**src/rtl/packed_result_fifo.sv**
```systemverilog
// Packs {data, ctrl, zero pad} per accepted beat into a DEPTH-entry first-word-fall-through FIFO.
// One cycle store-to-head latency; back-pressures when full unless drop_mode, which drops and counts instead.
module packed_result_fifo #(
  parameter int DATA_W = 8,
  parameter int CTRL_W = 4,
  parameter int PAD_W  = 4,
  parameter int DEPTH  = 4,
  parameter int CNT_W  = 8,
  localparam int OUT_W = DATA_W + CTRL_W + PAD_W,
  localparam int LVL_W = $clog2(DEPTH) + 1
) (
  input  logic              clk,
  input  logic              rst_n,
  input  logic              clr,
  input  logic              drop_mode,
  input  logic              in_valid,
  output logic              in_ready,
  input  logic [DATA_W-1:0] in_data,
  input  logic [CTRL_W-1:0] in_ctrl,
  output logic              out_valid,
  input  logic              out_ready,
  output logic [OUT_W-1:0]  out_data,
  output logic              status_nz,
  output logic [LVL_W-1:0]  level,
  output logic [CNT_W-1:0]  drop_cnt
);

  localparam int PTR_W = $clog2(DEPTH);
  localparam int PAY_W = DATA_W + CTRL_W;

  logic [PAY_W-1:0] mem [DEPTH];
  logic [PTR_W-1:0] wr_ptr;
  logic [PTR_W-1:0] rd_ptr;
  logic [LVL_W-1:0] level_q;
  logic [CNT_W-1:0] drop_q;
  logic             nz_q;
  logic             full;
  logic             push;
  logic             pop;
  logic             store;
  logic             drop;
  logic [PAY_W-1:0] head;

  assign full     = (level_q == LVL_W'(DEPTH));
  assign in_ready = drop_mode ? !clr : (!full && !clr);
  assign push     = in_valid && in_ready && !clr;
  assign out_valid = (level_q != '0);
  assign pop      = out_valid && out_ready && !clr;
  assign store    = push && !full;
  // Full-time push only reaches here in drop_mode; a same-cycle pop does not rescue it.
  assign drop     = push && full;

  always_ff @(posedge clk) begin
    if (store) begin
      mem[wr_ptr] <= {in_data, in_ctrl};
    end
  end

  always_ff @(posedge clk or negedge rst_n) begin
    if (!rst_n) begin
      wr_ptr  <= '0;
      rd_ptr  <= '0;
      level_q <= '0;
      drop_q  <= '0;
      nz_q    <= 1'b0;
    end else if (clr) begin
      wr_ptr  <= '0;
      rd_ptr  <= '0;
      level_q <= '0;
      drop_q  <= '0;
      nz_q    <= 1'b0;
    end else begin
      if (store) begin
        wr_ptr <= wr_ptr + PTR_W'(1);
        nz_q   <= |in_data;
      end
      if (pop) begin
        rd_ptr <= rd_ptr + PTR_W'(1);
      end
      level_q <= level_q + LVL_W'(store) - LVL_W'(pop);
      if (drop && (drop_q != {CNT_W{1'b1}})) begin
        drop_q <= drop_q + CNT_W'(1);
      end
    end
  end

  assign head = mem[rd_ptr];

  generate
    if (PAD_W > 0) begin : g_pad
      assign out_data = out_valid ? {head, {PAD_W{1'b0}}} : '0;
    end else begin : g_nopad
      assign out_data = out_valid ? head : '0;
    end
  endgenerate

  assign status_nz = nz_q;
  assign level     = level_q;
  assign drop_cnt  = drop_q;

endmodule
```
**config.mk**
```make
export PLATFORM = ihp-sg13g2
export DESIGN_NAME = packed_result_fifo
export DESIGN_NICKNAME = d
export VERILOG_FILES = /design/src/rtl/packed_result_fifo.sv
export SDC_FILE = /design/constraint.sdc
export NUM_CORES = 1
export LEC_CHECK = 0
export BUFFER_PORTS_ARGS = -buffer_cell sg13g2_buf_2
export CAP_MARGIN = 20
export CELL_PAD_IN_SITES_DETAIL_PLACEMENT = 0
export CELL_PAD_IN_SITES_GLOBAL_PLACEMENT = 1
export CORE_MARGIN = 20
export CORE_UTILIZATION = 48
export DETAILED_ROUTE_END_ITERATION = 12
export PLACE_DENSITY_LB_ADDON = 0.1
export SETUP_SLACK_MARGIN = 0.4
export SLEW_MARGIN = 10
export SYNTH_ARGS = -nofsm -noshare
export SYNTH_HDL_FRONTEND = slang
export SYNTH_SLANG_ARGS = --single-unit
```
**constraint.sdc**
```tcl
create_clock -name clk -period 1.5 [get_ports clk]
set_clock_uncertainty 0.05 [all_clocks]
set_input_delay 0.375 -clock clk [delete_from_list [all_inputs] [get_ports clk]]
set_output_delay 0.375 -clock clk [all_outputs]
set_load 0.01 [all_outputs]
```
==> results.ini, run 1 <==
[sta]
hold_viol_final = 0
drv_fanout = 1
fin_crit_ns = 1.46
post-route-period-util_pct = 97.5
drv_slew = 0
finalSetupViolations = 0
slew_headroom_pct = 90.2
rsz0062_at_grt = yes
worst_pin_slew_ns = 0.245
fmax_ghz = 0.684

[layout]
stdcell_count = 400
final_common_cell = dfrbpq_1
final_util_pct = 69.9
final_area_sq_um = 7710
antenna_cells = 0
area_growth_pct = 36.7
fillers = 486
drive_gt1_share_pct = 29.8
layout_common_cells = dfrbpq_1, mux2_1, tiehi
nNetsFinal = 405

[floorplan]
start_util_pct = 51.1
dieArea_sq_um = 22000
die_height_um = 148
fp.coreArea_sq_um = 11000
io_pins = 48
taps = 0
die_x_um = 148
rows = 27

[route]
wl_metal4_um = 139
drt-metal2-wl_um = 5580
drtIter0Drc = 122
vias = 2199
wire_per_inst_um = 25.4
dr.pass1.iters = 4
viasPerCell = 5.50
wl_metal3_um = 4450
drc = 0
wl_um = 10200
ant_nets = 0

[synth]
ys_types = 31
synth_top_area_share_pct = 55.6
yosys.area_share.simple_pct = 11.7
yosysTopAreaCell = dfrbpq_1
synth_mux_area_share_pct = 24.2
synth_compound_area_share_pct = 3.22
syn_avg_cell_area_sq_um = 23.3
yosys-top-cells-area = dfrbpq_1, mux2_1, mux4_1
synthXorXnorAreaFrac_pct = 1.29
synth_comb_area_leader = multiplexers
ys_ff_latch = 64
synth_area_sq_um = 5640
yosysWarnings = 1
netlist_instances = 242
synth-seq-area-share_pct = 55.6

[global_route]
grt_pass1_wl_um = 15100
grt_usage_pct = 6.38
grt_max_degree = 17
grt_overflow = 0
antenna_found_initial = 0
first_global_vias = 2265

[clocking]
clk_latency_ns = 0.33
cts_sinks = 64
clk_pin_slew_ns = 0.03
htree_levels = 4
cts_root_buf = buf_4
hold_buffers = 0
cts_tree = built
cts_buffers = 17
clk_path_buf_depth = 2

[critical_path]
crit_fanout = 7
crit_type = flop to output port
cp_cell_sequence = buf_8 > mux4_1 > and2_1 > buf_2
end_kind = output port
crit_path_start_kind = flop
cpPeakStageDelay_ns = 0.23
path_buf_inv = 2
slowest_stage = mux4_1
critical-path-top-delay-family = multiplexers
worstPathRequired_ns = 1.07
crit_arrival_ns = 1.04

[outcome]
violations = max-fanout violations
status = complete, but fails checks

[place]
dpl.hpwl_um = 6870
placedCellCount = 340
placement.io_buffers = 43
placed_area_sq_um = 6400
gp_congestion = 0.485

[min_path]
hp-class = input pin to async pin

[power_and_ir_drop]
powerDensity_nw_per_um2 = 630
p_leak_nw = 275
ir_drop_mv = 6.00

[flow_run]
max-cap-violations = 0

[path summary, 6_finish.rpt]
check | from | end | slack (ns) | depth (start not counted)
max | rd_ptr[0] | out_data[7] | 0.04 | 4
max reg2reg | level[0] | mem[0][3] | 0.19 | 8
min | rst_n | drop_cnt[0] | 0.19 | 1
min reg2reg | drop_cnt[1] | drop_cnt[1] | 0.25 | 1
min in group clk | in_ctrl[2] | mem[2][2] | 0.21 | 2
max in group asynchronous | rst_n | rd_ptr[1] | 0.90 | 2
[flip-flops by register name, indices dropped and copies added (netlist names)]
| register | flops |
|---|---|
| mem | 48 |
| drop_cnt | 8 |
| level | 3 |
| rd_ptr | 2 |
| wr_ptr | 2 |
| status_nz | 1 |
[power by group]
| group | internal, mW | switching, mW |
|---|---|---|
| Sequential | 2.78 | 0.119 |
| Clock | 0.914 | 0.497 |
| Combinational | 0.371 | 0.179 |
| Total | 4.06 | 0.795 |
[worst register-to-register path, delay by kind of cell (launching register included)]
family          cells  stage delay, ns
buf+inv             4            0.43
simple gates        2            0.23
compound gates      1            0.14
mux                 1            0.16
flops               1            0.19
[what timing repair did]
action | 4_1_cts | 5_1_grt
setup buffers | 6 | 22
pin swaps | 2 | 20
gates resized for setup | 39 | 42
cloned | 0 | 0
hold endpoints to repair | 0 | 0
setup endpoints to repair | 77 | 82
[Yosys cell counts]
cell,instances
nand2b_1,5
nand3b_1,2
nor2b_2,1
nand3_1,5
mux2_1,50
a21o_1,1
and4_1,3
xor2_1,3
nor2b_1,2
buf_1,8
and2_1,17
inv_1,6
a21oi_1,9
dfrbpq_1,64
nor4_1,2
tielo,1
and3_1,1
mux4_1,12
a221oi_1,1
buf_8,3
buf_4,1
nand4_1,4
o21ai_1,8
nor3_2,3
or3_1,2
tiehi,1
xnor2_1,2
nor3_1,4
buf_2,4
nand2_1,5
nor2_1,12
[cell type report]
class                   count  area (sq um)  share of cell area (%)
clock buffers              32           501                    6.50
inverters                   6          32.7                   0.424
flip-flops and latches     64          3160                    41.0
tie cells                  52           377                    4.90
repair buffers             92          1280                    16.6
multi-input cells         154          2360                    30.6
[cells by family after synthesis]
logic type,after synthesis
xor gates and xnor gates,5
other,2
buffers and inverters,22
and+or+nand+nor,68
muxes,62
AOI/OAI and AO/OA,19
DFF,64
[stage by stage]
stage / power (mW) / TNS, ns / setup WS [ns] / hold slack, ns
after floorplan: 3.26 / 0 / 0.228 / 0.249
after global placement: 3.38 / 0 / 0.0350 / 0.255
after CTS: 4.83 / 0 / 0.0305 / 0.178
final: 4.86 / 0 / 0.0374 / 0.186
after detailed placement: 3.39 / 0 / 0.00725 / 0.260
after global routing: 5.03 / -0.0809 / -0.0171 / 0.169
[per-layer routing]
metal   track usage (%)  share of wire, %  vias to the layer above
Metal5                0                 0                        -
Metal4                0               1.4                        0
Metal3             9.87                44                       29
Metal2             16.5                55                      989
Metal1                -                 -                     1181
No activity file was read; power rests on OpenSTA's default activity.
==> run 2, diff against run 1 <==
--- a/config.mk
+++ b/config.mk
@@ -13,6 +13,7 @@
 export CORE_UTILIZATION = 48
 export DETAILED_ROUTE_END_ITERATION = 12
 export PLACE_DENSITY_LB_ADDON = 0.1
+export RECOVER_POWER = 50
 export SETUP_SLACK_MARGIN = 0.4
 export SLEW_MARGIN = 10
 export SYNTH_ARGS = -nofsm -noshare
==> constraint.sdc (replaced) <==
create_clock -name clk -period 1.68 [get_ports clk]
set_clock_uncertainty 0.05 [all_clocks]
set_input_delay 0.42 -clock clk [delete_from_list [all_inputs] [get_ports clk]]
set_output_delay 0.42 -clock clk [all_outputs]
set_load 0.01 [all_outputs]
==> run 2 against run 1 <==
Against the previous run: the flow still finishes with violations (max-fanout violations); first-iteration DRC count fell by 52%; clock power fell by 20%; global-route usage fell by 0.22 points; design area fell by 8.9%; critical endpoint is now out_data[15]; critical path type unchanged; highest routed layer unchanged.
==> results.ini, run 2 (same netlist as run 1, synthesis figures left out) <==
[critical_path]
crit_type = flop to output port
end_kind = output port
critical-path-top-delay-family = flip-flops
path_buf_inv = 2
crit_arrival_ns = 1.03
crit_fanout = 8
cp_cell_sequence = buf_16 > mux4_1 > and2_1 > buf_2
worstPathRequired_ns = 1.21
crit_path_start_kind = flop
slowest_stage = dfrbpq_2
cpPeakStageDelay_ns = 0.22

[floorplan]
dieArea_sq_um = 22000
start_util_pct = 51.1
fp.coreArea_sq_um = 11000
die_height_um = 148
io_pins = 48
rows = 27
taps = 0
die_x_um = 148

[place]
placedCellCount = 340
placement.io_buffers = 43
dpl.hpwl_um = 7000
gp_congestion = 0.491

[sta]
hold_viol_final = 0
fin_setup_tns_ns = 0
drv_fanout = 1
post-route-period-util_pct = 89.3
fmax_ghz = 0.666
slew_headroom_pct = 89.2
finalSetupViolations = 0
worst_pin_slew_ns = 0.271
fin_crit_ns = 1.50
drv_slew = 0
rsz0062_at_grt = yes

[global_route]
grt_overflow = 0
grt_max_degree = 17
first_global_vias = 2322
grt_pass1_wl_um = 14900
grt_usage_pct = 6.16
antenna_found_initial = 0

[layout]
drive_gt1_share_pct = 18.7
antenna_cells = 0
fillers = 540
final_common_cell = dfrbpq_1
regMostFlops = mem
area_growth_pct = 24.5
stdcell_count = 369
nNetsFinal = 389
largest_reg_flops = 48
layout_common_cells = dfrbpq_1, mux2_1, tiehi

[power_and_ir_drop]
p_leak_nw = 298
powerDensity_nw_per_um2 = 592
p_total_mw = 4.15
ir_drop_mv = 5.52

[clocking]
clk_latency_ns = 0.32
clk_path_buf_depth = 2
cts_tree = built
cts_root_buf = buf_4
hold_buffers = 0
cts_sinks = 64
htree_levels = 4
clk_pin_slew_ns = 0.03
cts_buffers = 17

[route]
vias = 2080
wl_um = 9560
dr.pass1.iters = 4
ant_nets = 0
drtIter0Drc = 59
drc = 0
wire_per_inst_um = 25.9
viasPerCell = 5.64

[outcome]
status = complete, but fails checks
violations = max-fanout violations

[min_path]
hp-class = input pin to flop

[flow_run]
max-cap-violations = 0

## run 2: changes by cell type in the layout (fill, tap and decap cells not counted), moves of 6 or more
| cell | delta |
|---|---|
| buf_1 | -7 |
| buf_2 | -8 |
| buf_8 | -11 |
| dfrbpq_1 | +9 |
| dfrbpq_2 | -9 |
| nor3_1 | +6 |
| nor3_2 | -6 |
## run 2: cell type report
type,count,area [sq um],share of cell area [%]
inverter,6,32.7,0.465
timing repair buffer,76,811,11.6
clock buffer,17,392,5.58
multi-input combinational,154,2260,32.2
tie,52,377,5.38
sequential,64,3140,44.8
## run 2: worst paths after layout
path	slack [ns]	end	from	cells past startpoint
max in group asynchronous	1.04	wr_ptr[1]	rst_n	2
hold / removal	0.21	drop_cnt[7]	clr	2
setup / recovery	0.18	out_data[15]	rd_ptr[0]	4
hold reg to reg	0.26	status_nz	status_nz	2
min in group asynchronous	0.24	drop_cnt[6]	rst_n	1
setup reg to reg	0.22	mem[1][3]	level[2]	8
## run 2: power breakdown
part	internal (mW)	switching, mW	total [mW]
Clock	0.715	0.412	1.13
Sequential	2.48	0.105	2.58
Combinational	0.295	0.148	0.443
## run 2: worst reg2reg max path, delay by kind of cell (launching register included)
family                 cells  stage delay (ns)
AOI/OAI and AO/OA          1             0.09
DFF                        1             0.20
buffers and inverters      4             0.51
muxes                      1             0.17
and+or+nand+nor            2             0.34
## run 2: metal layers
metal   vias to the layer above  global-route usage [%]  wire (um)
Metal5                        -                       0          0
Metal3                       14                    10.2       4420
Metal1                     1130                       -          -
Metal4                        0                       0        123
Metal2                      936                    15.0       5020
## run 2: what timing repair did
item,4_1_cts,5_1_grt
pin swaps,3,12
hold endpoints to repair,0,0
setup buffers,8,4
endpoints found under the setup margin,63,70
gates resized for setup,30,16
## run 2: per-stage QoR
step / utilization (%) / instance area, sq um / hold WS, ns / worst slack [ns]
2_1_floorplan: - / 6060 / 0.249 / 0.360
3_3_place_gp: 57.9 / 6380 / 0.258 / 0.0679
3_5_place_dp: 57.9 / 6380 / 0.259 / 0.0544
4_1_cts: 63.5 / 6990 / 0.201 / 0.160
5_1_grt: 63.7 / 7020 / 0.201 / 0.0858
6_report: 63.7 / 7020 / 0.215 / 0.179
